**config.mk**
```make
export PLATFORM = ihp-sg13g2
export DESIGN_NAME = edge_cache
export DESIGN_NICKNAME = d
export VERILOG_FILES = /design/src/rtl/edge_cache_pkg.sv /design/src/rtl/edge_cache_store.sv /design/src/rtl/edge_cache.sv
export SDC_FILE = /design/constraint.sdc
export NUM_CORES = 1
export LEC_CHECK = 0
export BUFFER_PORTS_ARGS = -buffer_cell sg13g2_buf_2
export CORE_MARGIN = 24
export CORE_UTILIZATION = 50
export DETAILED_ROUTE_END_ITERATION = 12
export HOLD_SLACK_MARGIN = 0.15
export PLACE_DENSITY = 0.68
export SLEW_MARGIN = 40
export SYNTH_ARGS = -nofsm -noshare
export SYNTH_HDL_FRONTEND = slang
export SYNTH_SLANG_ARGS = --single-unit
```
**constraint.sdc**
```tcl
create_clock -name clock -period 5.7 [get_ports clock]
set_input_delay 0.285 -clock clock [delete_from_list [all_inputs] [get_ports clock]]
set_output_delay 0.285 -clock clock [all_outputs]
set_load 0.05 [all_outputs]
```
**src/rtl/edge_cache_pkg.sv**
```systemverilog
// Shared constants for the graph blocks: default widths, node limit,
// the "no edge" (infinity) weight and the edge-cache FSM state type.
package edge_cache_pkg;

  localparam int DEF_MAX_NODES   = 16;
  localparam int DEF_INDEX_WIDTH = 4;
  localparam int DEF_VALUE_WIDTH = 8;
  localparam int DEF_MADDR_WIDTH = 16;
  localparam int DEF_MDATA_WIDTH = 8;
  localparam int DEF_CACHE_LINES = 8;

  // Weight reported for a missing / out-of-range edge
  localparam logic [DEF_VALUE_WIDTH-1:0] INF_VALUE = {DEF_VALUE_WIDTH{1'b1}};

  typedef enum logic [1:0] {
    ST_IDLE  = 2'd0,
    ST_FETCH = 2'd1,
    ST_DONE  = 2'd2
  } state_t;

endpackage

```
**src/rtl/edge_cache_store.sv**
```systemverilog
// Direct-mapped line storage for edge_cache: valid bit, tag and value per line.
// Ports:
//   clock, reset      - clock, asynchronous active-low reset (clears all lines)
//   inv_all_i         - synchronous invalidate of every line
//   wr_en_i/wr_line_i/wr_tag_i/wr_value_i - single write port (sets valid)
//   rd_line_i         - combinational read address
//   rd_valid_o/rd_tag_o/rd_value_o - contents of the addressed line
module edge_cache_store
  import edge_cache_pkg::*;
#(
  parameter int LINES       = DEF_CACHE_LINES,
  parameter int TAG_WIDTH   = 2 * DEF_INDEX_WIDTH,
  parameter int VALUE_WIDTH = DEF_VALUE_WIDTH,
  localparam int LINE_WIDTH = $clog2(LINES)
) (
  input  logic                   clock,
  input  logic                   reset,
  input  logic                   inv_all_i,
  input  logic                   wr_en_i,
  input  logic [LINE_WIDTH-1:0]  wr_line_i,
  input  logic [TAG_WIDTH-1:0]   wr_tag_i,
  input  logic [VALUE_WIDTH-1:0] wr_value_i,
  input  logic [LINE_WIDTH-1:0]  rd_line_i,
  output logic                   rd_valid_o,
  output logic [TAG_WIDTH-1:0]   rd_tag_o,
  output logic [VALUE_WIDTH-1:0] rd_value_o
);

  logic                   valid_q [LINES];
  logic [TAG_WIDTH-1:0]   tag_q   [LINES];
  logic [VALUE_WIDTH-1:0] value_q [LINES];

  // Line storage: reset/invalidate clear valid bits, write fills one line
  always_ff @(posedge clock or negedge reset) begin
    if (!reset) begin
      for (int i = 0; i < LINES; i++) begin
        valid_q[i] <= 1'b0;
        tag_q[i]   <= {TAG_WIDTH{1'b0}};
        value_q[i] <= {VALUE_WIDTH{1'b0}};
      end
    end else if (inv_all_i) begin
      for (int i = 0; i < LINES; i++) begin
        valid_q[i] <= 1'b0;
      end
    end else if (wr_en_i) begin
      valid_q[wr_line_i] <= 1'b1;
      tag_q[wr_line_i]   <= wr_tag_i;
      value_q[wr_line_i] <= wr_value_i;
    end
  end

  assign rd_valid_o = valid_q[rd_line_i];
  assign rd_tag_o   = tag_q[rd_line_i];
  assign rd_value_o = value_q[rd_line_i];

endmodule

```
**src/rtl/edge_cache.sv**
```systemverilog
// Edge-weight cache for an adjacency matrix held in external memory.
// A query (from_node, to_node) is answered from a direct-mapped cache or,
// on a miss, fetched from base_address + from*N + to.
// Ports:
//   reset, clock          - asynchronous active-low reset, rising-edge clock
//   base_address          - address of edge (0,0)
//   number_of_nodes       - node count N
//   from_node, to_node    - query nodes, latched when query_enable is accepted
//   mem_addr/mem_read_enable/mem_data/mem_read_ready - memory read handshake
//   ready, edge_value     - one-cycle result strobe and held result
//   query_enable          - start a query (sampled in IDLE only)
module edge_cache
  import edge_cache_pkg::*;
#(
  parameter int MAX_NODES   = DEF_MAX_NODES,
  parameter int INDEX_WIDTH = DEF_INDEX_WIDTH,
  parameter int VALUE_WIDTH = DEF_VALUE_WIDTH,
  parameter int MADDR_WIDTH = DEF_MADDR_WIDTH,
  parameter int MDATA_WIDTH = DEF_MDATA_WIDTH,
  parameter int CACHE_LINES = DEF_CACHE_LINES
) (
  input  logic                   reset,
  input  logic                   clock,
  input  logic [MADDR_WIDTH-1:0] base_address,
  input  logic [INDEX_WIDTH-1:0] number_of_nodes,
  input  logic [INDEX_WIDTH-1:0] from_node,
  input  logic [INDEX_WIDTH-1:0] to_node,
  output logic [MADDR_WIDTH-1:0] mem_addr,
  input  logic [MDATA_WIDTH-1:0] mem_data,
  output logic                   mem_read_enable,
  input  logic                   mem_read_ready,
  output logic                   ready,
  output logic [VALUE_WIDTH-1:0] edge_value,
  input  logic                   query_enable
);

  localparam int LINE_W = $clog2(CACHE_LINES);
  localparam int LIN_W  = 2 * INDEX_WIDTH;

  state_t                 state_q, state_d;
  logic [MADDR_WIDTH-1:0] mem_addr_q, mem_addr_d;
  logic                   mem_read_enable_q, mem_read_enable_d;
  logic                   ready_q, ready_d;
  logic [VALUE_WIDTH-1:0] edge_value_q, edge_value_d;
  logic [MADDR_WIDTH-1:0] base_q, base_d;
  logic [INDEX_WIDTH-1:0] nodes_q, nodes_d;
  logic [INDEX_WIDTH-1:0] from_q, from_d;
  logic [INDEX_WIDTH-1:0] to_q, to_d;
  logic                   pend_q, pend_d;
  logic [LIN_W-1:0]       fetch_lin_q, fetch_lin_d;

  logic                   cfg_chg_s, lk_go_s, lk_oor_s, lk_hit_s;
  logic [INDEX_WIDTH-1:0] lk_from_s, lk_to_s;
  logic [LIN_W-1:0]       lk_lin_s;
  logic [MADDR_WIDTH-1:0] lk_addr_s;
  logic                   inv_all_s, wr_en_s;
  logic                   rd_valid_s;
  logic [LIN_W-1:0]       rd_tag_s;
  logic [VALUE_WIDTH-1:0] rd_value_s;

  // A configuration change flushes the cache and defers the lookup of a
  // query accepted in the same cycle by one cycle (pend_q). The deferred
  // lookup then uses the latched query, so later input changes are harmless.
  assign cfg_chg_s = (base_address != base_q) || (number_of_nodes != nodes_q);
  assign lk_from_s = pend_q ? from_q : from_node;
  assign lk_to_s   = pend_q ? to_q   : to_node;
  assign lk_go_s   = (state_q == ST_IDLE) && !cfg_chg_s && (pend_q || query_enable);
  assign lk_oor_s  = (lk_from_s >= nodes_q) || (lk_to_s >= nodes_q) ||
                     (32'(lk_from_s) >= 32'(MAX_NODES)) || (32'(lk_to_s) >= 32'(MAX_NODES));
  assign lk_lin_s  = LIN_W'(lk_from_s) * LIN_W'(nodes_q) + LIN_W'(lk_to_s);
  assign lk_addr_s = base_q + MADDR_WIDTH'(lk_lin_s);
  assign lk_hit_s  = rd_valid_s && (rd_tag_s == lk_lin_s);

  edge_cache_store #(
    .LINES      (CACHE_LINES),
    .TAG_WIDTH  (LIN_W),
    .VALUE_WIDTH(VALUE_WIDTH)
  ) u_store (
    .clock      (clock),
    .reset      (reset),
    .inv_all_i  (inv_all_s),
    .wr_en_i    (wr_en_s),
    .wr_line_i  (fetch_lin_q[LINE_W-1:0]),
    .wr_tag_i   (fetch_lin_q),
    .wr_value_i (mem_data[VALUE_WIDTH-1:0]),
    .rd_line_i  (lk_lin_s[LINE_W-1:0]),
    .rd_valid_o (rd_valid_s),
    .rd_tag_o   (rd_tag_s),
    .rd_value_o (rd_value_s)
  );

  // State and output registers; reset aborts any fetch in flight
  always_ff @(posedge clock or negedge reset) begin
    if (!reset) begin
      state_q           <= ST_IDLE;
      mem_addr_q        <= {MADDR_WIDTH{1'b0}};
      mem_read_enable_q <= 1'b0;
      ready_q           <= 1'b0;
      edge_value_q      <= {VALUE_WIDTH{1'b0}};
      base_q            <= {MADDR_WIDTH{1'b0}};
      nodes_q           <= {INDEX_WIDTH{1'b0}};
      from_q            <= {INDEX_WIDTH{1'b0}};
      to_q              <= {INDEX_WIDTH{1'b0}};
      pend_q            <= 1'b0;
      fetch_lin_q       <= {LIN_W{1'b0}};
    end else begin
      state_q           <= state_d;
      mem_addr_q        <= mem_addr_d;
      mem_read_enable_q <= mem_read_enable_d;
      ready_q           <= ready_d;
      edge_value_q      <= edge_value_d;
      base_q            <= base_d;
      nodes_q           <= nodes_d;
      from_q            <= from_d;
      to_q              <= to_d;
      pend_q            <= pend_d;
      fetch_lin_q       <= fetch_lin_d;
    end
  end

  // Next-state logic
  always_comb begin
    state_d = state_q;
    case (state_q)
      ST_IDLE: begin
        if (lk_go_s && !lk_oor_s && !lk_hit_s) begin
          state_d = ST_FETCH;
        end else begin
          state_d = ST_IDLE;
        end
      end
      ST_FETCH: begin
        if (mem_read_ready) begin
          state_d = ST_DONE;
        end else begin
          state_d = ST_FETCH;
        end
      end
      ST_DONE: state_d = ST_IDLE;
      default: state_d = ST_IDLE;
    endcase
  end

  // Output, cache-control and latch next values per state
  always_comb begin
    mem_addr_d        = mem_addr_q;
    mem_read_enable_d = mem_read_enable_q;
    ready_d           = 1'b0;
    edge_value_d      = edge_value_q;
    base_d            = base_q;
    nodes_d           = nodes_q;
    from_d            = from_q;
    to_d              = to_q;
    pend_d            = pend_q;
    fetch_lin_d       = fetch_lin_q;
    inv_all_s         = 1'b0;
    wr_en_s           = 1'b0;
    case (state_q)
      ST_IDLE: begin
        if (cfg_chg_s) begin
          inv_all_s = 1'b1;
          base_d    = base_address;
          nodes_d   = number_of_nodes;
          pend_d    = pend_q | query_enable;
          if (query_enable && !pend_q) begin
            from_d = from_node;
            to_d   = to_node;
          end else begin
            from_d = from_q;
          end
        end else if (lk_go_s) begin
          pend_d = 1'b0;
          if (lk_oor_s) begin
            ready_d      = 1'b1;
            edge_value_d = {VALUE_WIDTH{1'b1}};
          end else if (lk_hit_s) begin
            ready_d      = 1'b1;
            edge_value_d = rd_value_s;
          end else begin
            mem_read_enable_d = 1'b1;
            mem_addr_d        = lk_addr_s;
            fetch_lin_d       = lk_lin_s;
          end
        end else begin
          pend_d = pend_q;
        end
      end
      ST_FETCH: begin
        if (mem_read_ready) begin
          wr_en_s           = 1'b1;
          mem_read_enable_d = 1'b0;
          edge_value_d      = mem_data[VALUE_WIDTH-1:0];
          ready_d           = 1'b1;
        end else begin
          mem_read_enable_d = 1'b1;
        end
      end
      ST_DONE: ready_d = 1'b0;
      default: mem_read_enable_d = 1'b0;
    endcase
  end

  assign mem_addr        = mem_addr_q;
  assign mem_read_enable = mem_read_enable_q;
  assign ready           = ready_q;
  assign edge_value      = edge_value_q;

endmodule

```
==> results of run 1 <==
metrics by stage:
stage | hold WS (ns) | util (%)
2_1_floorplan | 0.2545 | -
3_3_place_gp | 0.2644 | 51.06
3_5_place_dp | 0.2677 | 51.06
4_1_cts | 0.1556 | 54.60
5_1_grt | 0.1593 | 54.60
6_report | 0.1789 | 54.60
registers in the layout (all words and copies together), names as in the netlist, 8 cells and up:
signal,cells
base_q,16
u_store.value_q,64
fetch_lin_q,8
u_store.tag_q,64
edge_value,8
u_store.valid_q,8
mem_addr,16
power by group:
part,switching [W],internal (W)
Combinational,0.000322,0.000290
Clock,0.000412,0.000799
Sequential,0.0000164,0.00193
Total,0.000750,0.00302
logic make-up (layout without fill, tap and decap cells):
logic type | after synthesis | count (layout) | synth area share [%]
multiplexers | 199 | 199 | 19.94
XOR/XNOR | 45 | 45 | 3.164
AO/OA/AOI/OAI | 143 | 143 | 7.309
flip-flops | 201 | 201 | 47.69
AND/OR/NAND/NOR | 310 | 310 | 14.31
buffers and inverters | 154 | 262 | 7.584
metal layers:
| layer | track usage, % | vias up | share of wire, % |
|---|---|---|---|
| Metal1 | - | 4107 | - |
| Metal2 | 19.61 | 3794 | 54 |
| Metal3 | 11.96 | 161 | 43 |
| Metal4 | 0.05565 | 10 | 2.4 |
| Metal5 | 0 | - | 0.21 |
final cells by class:
| type | count | share of cell area (%) |
|---|---|---|
| flip-flops and latches | 201 | 44.34 |
| multi-input cells | 697 | 41.58 |
| repair buffers | 182 | 6.479 |
| clock buffers | 34 | 6.454 |
| inverters | 45 | 1.119 |
| clock inverters | 1 | 0.02451 |
cells in the final DEF, fill, tap and decap left out, types with 10 or more instances in the layout:
| master | netlist | routed |
|---|---|---|
| buf_16 | 3 | 29 |
| buf_2 | 16 | 65 |
| nor3_1 | 18 | 18 |
| buf_1 | 56 | 117 |
| nand4_1 | 31 | 31 |
| and3_1 | 14 | 14 |
| xnor2_1 | 34 | 34 |
| nor2_1 | 34 | 34 |
| o21ai_1 | 75 | 75 |
| nor2b_1 | 22 | 22 |
| a21o_1 | 16 | 16 |
| nand2b_1 | 18 | 18 |
| nand3_1 | 28 | 28 |
| dfrbpq_1 | 201 | 201 |
| inv_1 | 43 | 44 |
| mux4_1 | 25 | 25 |
| or4_1 | 10 | 10 |
| nand2_1 | 58 | 58 |
| and2_1 | 22 | 22 |
| a21oi_1 | 17 | 17 |
| a221oi_1 | 19 | 19 |
| or2_1 | 16 | 16 |
| mux2_1 | 170 | 170 |
| xor2_1 | 11 | 11 |
| a22oi_1 | 10 | 10 |
worst max-delay path: cells and delay by family (launching register included):
kind            cells  cell delay, ns
mux                 4            0.71
flops               1            0.21
buf+inv             7            1.56
compound gates      1            0.09
simple gates        3            0.87
xor+xnor            2            0.44
worst paths after layout:
path / startpoint / cells after the start / end / slack (ns)
max in group asynchronous: reset / 6 / edge_value[7] / 4.29
min reg2reg: u_store.tag_q[40] / 1 / u_store.tag_q[40] / 0.27
max reg2reg: pend_q / 17 / fetch_lin_q[0] / 1.69
min: mem_read_ready / 2 / state_q[0] / 0.18
max: pend_q / 17 / fetch_lin_q[0] / 1.69
min in group asynchronous: reset / 1 / mem_addr[13] / 0.20
==> metrics.txt, run 1 <==
Reg area=9847 um^2; ys flop type=dfrbpq_1; CTS Sinks=between 200 and 250; IR drop worst, VDD=0.001648 V; Crit. End Element=register; # rows=53; crit-path max FO=8; final std cells w/o fill=1160; vias in the first global route=8350; DR vias=approximately 8100; io pins=between 60 and 70; Final Hold Viols=0; gr ovfl total=0; CORE AREA=between 40000 and 50000 um^2; critical path type=reg2reg; clk slew on worst S/H paths=about 0.03 ns; CP cell instances=buf_1 > mux2_2 > buf_1 > buf_1 > a21oi_1 > nor4_1 > xnor2_1 > buf_1 > buf_1 > mux4_1 > mux2_1 > xnor2_1 > nand4_1 > nand2_2 > buf_1 > buf_1 > mux2_1; die height=251.2 um; Post-Synthesis Cell Area=a little over 20000 um^2; Synth cell types=43; top cells by count, synth=201 x dfrbpq_1, 170 x mux2_1, 75 x o21ai_1; largest stage delay on the critical path=0.38 ns; Synth area leaders=dfrbpq_1 48%, mux2_1 15%, mux4_1 4.6%; worst min-delay path class=in2reg; setup TNS=0 ns; global-route wire length before repair=between 50000 and 60000 um; die width=251.2 um; Total Power=between 0.003 and 0.004 W; biggest area consumer among synthesized cells=dfrbpq_1; H-tree Lvls=2; Synthesized Nets=roughly 1100; share of cells above drive strength 1=~11%; Total Nets Final=between 1000 and 1500; Yosys warning count=1; drc violations=0; DR WL Metal4=894 um; Final Setup Violations=0; antenna-violating nets left=0; Post-Place Cells=1125; largest net degree at the start of global routing=9; diodes inserted=0; period utilization=a little over two thirds; Power Density=between 150 and 200 nW/um^2; most frequent cell after synthesis=dfrbpq_1; clock latency on the worst-skew pair=around 0.3 ns; area of the multi-input gates=a little over 9000 um^2; max-cap violation count=0; tap cells=0; Port Buffers=65; DP Area=roughly 21000 um^2; DRT Metal2 WL=just over 20000 um; root buffer cell=buf_8; CTS Buf Count=31; setup bufs post-CTS=0; WP data arrival=about 4.2 ns; Die ar.=63110 um^2; Place WS=between 1.5 and 2 ns; CTS tree=done; skew final=roughly 0.012 ns; crit-path most repeated cell=buf_1; Design Area, Final=approximately 22000 um^2; Crit path required time=5.87 ns; shortest period the worst path allows=4.007 ns; CP max stage cell=nand4_1; status=finished, final reports clean; synth-to-layout area growth=7.557%; mean routed wirelength per cell=32.01 um; setup slack after layout=1.693 ns; post-synthesis instance total=~1100; flops & latches, synth=201; initial antenna violation count=0; max-fanout violation count=0; Starting DRT DRC Count=roughly 480; Syn Area/Cell=19.63 um^2; Seq/Total Area, Yosys=a little under half; dpl hpwl=around 28000 um; post-cts gate resize count=0; worst-margin pin slew=slightly below 0.9 ns; fin. max-slew vios=0; filler instances=between 2000 and 2500; Hold-fix buffers, CTS=0; fmax=approximately 0.25 GHz; via density per instance=6.959; drt total wl=37130 um; Initial Utilization=between 50 and 60%; wire length on Metal3=roughly 16000 um; RePlAce Congestion=0.4755; RSZ-0062 raised after global routing=false; crit start category=register; gr usage total=between 7 and 8%; top cell type's share of synthesized area=a little under half; max_slew headroom=between 60 and 70%; router iterations before antenna repair=4; clock tree buffer depth=3; Leakage=around 1300 nW
Power figures use the tool's default switching activity.
==> run 2: changes to the inputs <==
Settings changed: PLACE_DENSITY 0.68 to 0.71.
Clock period 5.7 ns to 3.5 ns, I/O delays scaled along.
==> run 2 against run 1 <==
  * Register-to-register slack worse by 1.4 ns
  * Worst setup slack got worse by 1.4 ns
  * Global-route usage rose by 0.063 points
  * Sequential cell count unchanged
  * Critical path depth is 1 higher
  * First-iteration DRC count decreased by 1.5%
  * Clock skew hardly changed
  * Clock power up 64%
  * Final cell count up 4.7%
==> metrics.txt, run 2 (synthesis results as in run 1) <==
status=finished, final reports clean; CP max stage cell=or4_1; shortest period the worst path allows=3.227 ns (-0.7802 ns); root buffer cell=buf_8; Total Nets Final=1252 (+4.5%); max-cap violation count=0 (unchanged); fmax=0.3099 GHz (+24%); via density per instance=6.771 (-2.7%); crit-path max FO=8 (unchanged); crit start category=register; gr ovfl total=0 (unchanged); synth-to-layout area growth=11.07%; max-fanout violation count=0 (unchanged); die height=251.2 um (unchanged); # rows=53 (unchanged); Leakage=1271 nW (-1.7%); WP data arrival=3.41 ns (-0.77 ns); initial antenna violation count=0 (unchanged); worst min-delay path class=in2reg; critical path depth=18 (+1); CTS tree=done; router iterations before antenna repair=5 (+1); crit-path most repeated cell=buf_1; Crit path required time=3.68 ns (-2.19 ns); period utilization=92.20% (+22 points); RePlAce Congestion=0.4789 (+0.72%); Die ar.=63110 um^2 (unchanged); die width=251.2 um (unchanged); CORE AREA=40680 um^2 (unchanged); critical path type=reg2reg; setup slack after layout=0.2731 ns (-1.420 ns); IR drop worst, VDD=0.006399 V (+290%); worst-margin pin slew=0.8397 ns (-0.04276 ns); CTS Buf Count=31 (unchanged); H-tree Lvls=2 (unchanged); Crit. End Element=register; drc violations=0 (unchanged); max_slew headroom=66.51% (+1.7 points); Final Hold Viols=0 (unchanged); Place WS=0.2066 ns (-1.555 ns); Worst R2R Path Depth=18 (+1); antenna-violating nets left=0 (unchanged); Worst Path Buf+Inv=4 (-3); top flop regs=u_store.tag_q: 64 flops, u_store.value_q: 64 flops; vias in the first global route=8677 (+3.9%); Power Density=270.0 nW/um^2 (+59%); largest stage delay on the critical path=0.34 ns (-0.04 ns); tap cells=0 (unchanged); clock latency on the worst-skew pair=0.31 ns (about the same); gr usage total=7.768% (+0.063 points); DR vias=8220 (+1.8%); family with the most delay on the worst path=simple AND/OR/NAND/NOR gates; clk slew on worst S/H paths=0.03 ns (about the same); share of cells above drive strength 1=11.61% (+0.58 points); diodes inserted=0 (unchanged); clock tree buffer depth=3 (unchanged); skew final=0.01207 ns (+0.00009090 ns); WHS Path Cells=4 (+2); drt total wl=37040 um (-0.25%); commonest non-fill, non-tap cell in the layout=dfrbpq_1; Port Buffers=65 (unchanged); post-layout util=56.38% (+1.8 points); mean routed wirelength per cell=30.51 um (-4.7%); largest net degree at the start of global routing=9 (unchanged); Starting DRT DRC Count=475 (-1.5%); dpl hpwl=28080 um (-0.39%); CTS Sinks=201 (unchanged); CP cell instances=buf_2 > mux2_2 > buf_1 > nand2_1 > buf_1 > xnor2_1 > nand3b_1 > a21oi_2 > nor3_1 > nor4_2 > a221oi_1 > or4_1 > xor2_1 > and4_1 > o21ai_1 > and2_2 > buf_1 > mux2_1; Final Setup Violations=0 (unchanged); io pins=66 (unchanged); Initial Utilization=50.76% (unchanged); fin. max-slew vios=0 (unchanged); most frequent cells in the layout=201 x dfrbpq_1, 170 x mux2_1, 126 x buf_1; global-route wire length before repair=58760 um (+2.1%)
==> run 2: cell count changes in the layout (fill, tap and decap cells not counted), sizes merged <==
cell	delta
dlygate4sd3	+34
buf	+20
==> run 2: final timing paths <==
| check | slack, ns | end | from |
|---|---|---|---|
| max | 0.27 | edge_value[7] | pend_q |
| min | 0.18 | edge_value[1] | mem_data[1] |
| max reg2reg | 0.27 | edge_value[7] | pend_q |
| min reg2reg | 0.27 | u_store.tag_q[24] | u_store.tag_q[24] |
| max in group asynchronous | 2.00 | u_store.tag_q[24] | reset |
| min in group asynchronous | 0.48 | base_q[13] | reset |
==> run 2: what timing repair did <==
item | 4_1_cts | 5_1_grt
resized for setup | 0 | 5
hold buffers | 34 | 0
setup buffers | 0 | 11
setup endpoints to repair | 0 | 24
endpoints found under the hold margin | 45 | 0
==> run 2: per-stage QoR <==
| step | TNS [ns] | hold WS (ns) | instances | cell area [um^2] | power, W |
|---|---|---|---|---|---|
| after floorplan | 0 | 0.2545 | 1052 | 20650 | 0.004039 |
| after global placement | 0 | 0.2638 | 1134 | 20850 | 0.004174 |
| after detailed placement | 0 | 0.2672 | 1134 | 20850 | 0.004184 |
| after CTS | 0 | 0.1653 | 1203 | 22840 | 0.006180 |
| after global routing | -0.06771 | 0.1904 | 1214 | 22930 | 0.006378 |
| final | 0 | 0.1812 | 1214 | 22930 | 0.006192 |
==> run 2: cell type report <==
type	instances	area, um^2
Multi-Input combinational cell	697	9241
Inverter	45	248.6
Timing Repair Buffer	236	2159
Sequential cell	201	9847
Fill cell	2055	17740
Clock inverter	1	5.443
Clock buffer	34	1433
==> run 2: metal layers <==
metal / up-vias / routed length, um / track usage [%]
Metal1: 4211 / - / -
Metal2: 3887 / 19740 / 19.34
Metal3: 122 / 16610 / 12.39
Metal4: 0 / 689 / 0.06260
Metal5: - / 0 / 0
==> run 2: tightest hold or removal path, delay by kind of cell <==
| kind | cells | cell delay [ns] |
|---|---|---|
| muxes | 1 | 0.11 |
| buffers and inverters | 2 | 0.09 |
| AOI/OAI and AO/OA | 1 | 0.06 |
==> run 2: power breakdown <==
group | total, W | switching (W) | internal [W]
logic | 0.00103 | 0.000520 | 0.000511
clock network | 0.00198 | 0.000682 | 0.00130
registers | 0.00318 | 0.0000277 | 0.00315
==> run 3: changes to the inputs <==
Settings changed: CTS_BUF_LIST from default to sg13g2_buf_4 sg13g2_buf_8.
==> run 3 against run 2 <==
  * Clock skew is essentially flat
  * Final cell count grew 0.16%
  * Worst setup slack gained 0.0080 ns
  * Critical path depth grew 2
  * Largest power group unchanged
==> metrics.txt, run 3 (synthesis results as in run 1) <==
CORE AREA=40680 um^2 (unchanged); share of cells above drive strength 1=11.43% (-0.18 points); max-fanout violation count=0 (unchanged); RSZ-0062 raised after global routing=true; critical path startpoint=pend_q; fmax=0.3107 GHz (+0.25%); CTS Buf Count=31 (unchanged); dpl hpwl=28080 um (unchanged); crit start category=register; DR vias=8205 (-0.18%); crit-path max FO=8 (unchanged); via density per instance=6.748 (-0.35%); die width=251.2 um (unchanged); Leakage=1288 nW (+1.3%); mean routed wirelength per cell=30.28 um (-0.76%); Power Density=245.3 nW/um^2 (-9.2%); most frequent cells in the layout=201 x dfrbpq_1, 170 x mux2_1, 130 x buf_1; gr ovfl total=0 (unchanged); clock latency on the worst-skew pair=0.27 ns (-0.04 ns); IR drop worst, VDD=0.003106 V (-51%); global-route wire length before repair=58200 um (-0.96%); wire length on Metal3=16550 um (-0.39%); Crit path required time=3.65 ns (-0.03 ns); gr usage total=7.697% (-0.071 points); commonest non-fill, non-tap cell in the layout=dfrbpq_1; initial antenna violation count=0 (unchanged); antenna-violating nets left=0 (unchanged); Total Power=0.005469 W (-12%); diodes inserted=0 (unchanged); max_slew headroom=66.34% (-0.18 points); root buffer cell=buf_8; drt total wl=36820 um (-0.60%); router iterations before antenna repair=4 (-1); Initial Utilization=50.76% (unchanged); RePlAce Congestion=0.4789 (unchanged); period utilization=91.97% (-0.23 points); # rows=53 (unchanged); worst-margin pin slew=0.8441 ns (+0.004412 ns); filler instances=2116 (+3.0%); io pins=66 (unchanged); Crit. End Element=register; critical path type=reg2reg; vias in the first global route=8661 (-0.18%); Final Hold Viols=0 (unchanged); Starting DRT DRC Count=448 (-5.7%); status=finished, final reports clean; CTS tree=done; WP data arrival=3.37 ns (-0.04 ns); Final Setup Violations=0 (unchanged); drc violations=0 (unchanged); Port Buffers=65 (unchanged); largest net degree at the start of global routing=9 (unchanged); tap cells=0 (unchanged); Total Nets Final=1253 (+0.080%); skew final=0.01203 ns (-0.00004130 ns); DRT Metal2 WL=19290 um (-2.3%); hold_ws=0.2022 ns (+0.02100 ns); worst min-delay path class=in2reg; fin. max-slew vios=0 (unchanged); H-tree Lvls=2 (unchanged); synth-to-layout area growth=7.997%; CTS Sinks=201 (unchanged); shortest period the worst path allows=3.219 ns (-0.007953 ns); DR WL Metal4=980 um (+42%); Die ar.=63110 um^2 (unchanged); clk slew on worst S/H paths=0.03 ns (about the same); Worst R2R Start=pend_q; max-cap violation count=0 (unchanged); top flop regs=u_store.tag_q: 64 flops, u_store.value_q: 64 flops; die height=251.2 um (unchanged); clock tree buffer depth=3 (unchanged); Worst Hold Launch=mem_data[1]
==> run 3: cell count changes in the layout (fill, tap and decap cells not counted) <==
cell and change:
buf_1 +4, buf_16 -29, buf_2 -3, buf_8 +28, inv_2 +1, inv_4 +1
==> run 3: cell type report <==
type	instances	area [um^2]	area share, %
clock inverter	3	23.59	0.1058
multi-input combinational	697	9241	41.44
timing repair buffer	237	2161	9.691
sequential	201	9847	44.16
clock buffer	33	778.4	3.491
inverter	45	248.6	1.115
==> run 3: report_power, final <==
group          internal, W  switching [W]
Clock             0.000699       0.000568
Combinational     0.000511       0.000519
Sequential         0.00314      0.0000279
Total              0.00435        0.00111
==> run 3: stage by stage <==
stage	setup slack (ns)	area [um^2]	instances	util (%)	TNS (ns)
global route	-0.02763	22300	1216	54.82	-0.06782
detailed placement	0.2066	20850	1134	51.25	0
floorplan	0.7436	20650	1052	-	0
finish	0.2811	22300	1216	54.82	0
CTS	0.1794	22200	1204	54.58	0
global placement	0.3137	20850	1134	51.25	0
==> run 3: what timing repair did <==
item	4_1_cts	5_1_grt
resized for setup	0	2
hold buffers	34	0
setup buffers	0	12
hold endpoints to repair	45	0
endpoints found under the setup margin	0	25
==> run 3: worst paths after layout <==
| kind | endpoint | slack [ns] | cells after the start |
|---|---|---|---|
| worst max-delay path | mem_addr[12] | 0.28 | 20 |
| worst min-delay path | edge_value[1] | 0.20 | 4 |
| worst max register to register | mem_addr[12] | 0.28 | 20 |
| worst min register to register | u_store.tag_q[24] | 0.27 | 1 |
| max in group asynchronous | u_store.tag_q[33] | 1.97 | 6 |
| min in group asynchronous | base_q[13] | 0.50 | 2 |
==> run 3: routing by layer <==
metal	up-vias	GRT usage (%)	share of wire [%]
Metal5	-	0	0.0081
Metal4	2	0.1113	2.7
Metal3	125	12.61	45
Metal2	3865	18.70	52
Metal1	4213	-	-
==> run 3: critical path: stages (launching register included) <==
cell and delay, ns:
dfrbpq_1 0.27, buf_2 0.17, mux2_2 0.24, buf_1 0.11, nand2_1 0.10, buf_1 0.15
xnor2_1 0.11, nand3b_1 0.15, and3_1 0.17, o21ai_1 0.18, a221oi_1 0.12, a21o_1 0.13
or4_1 0.33, xor2_1 0.14, nand4_1 0.12, buf_2 0.11, nand2_2 0.05, buf_1 0.18
buf_1 0.15, nand2_1 0.07, nand4_1 0.04
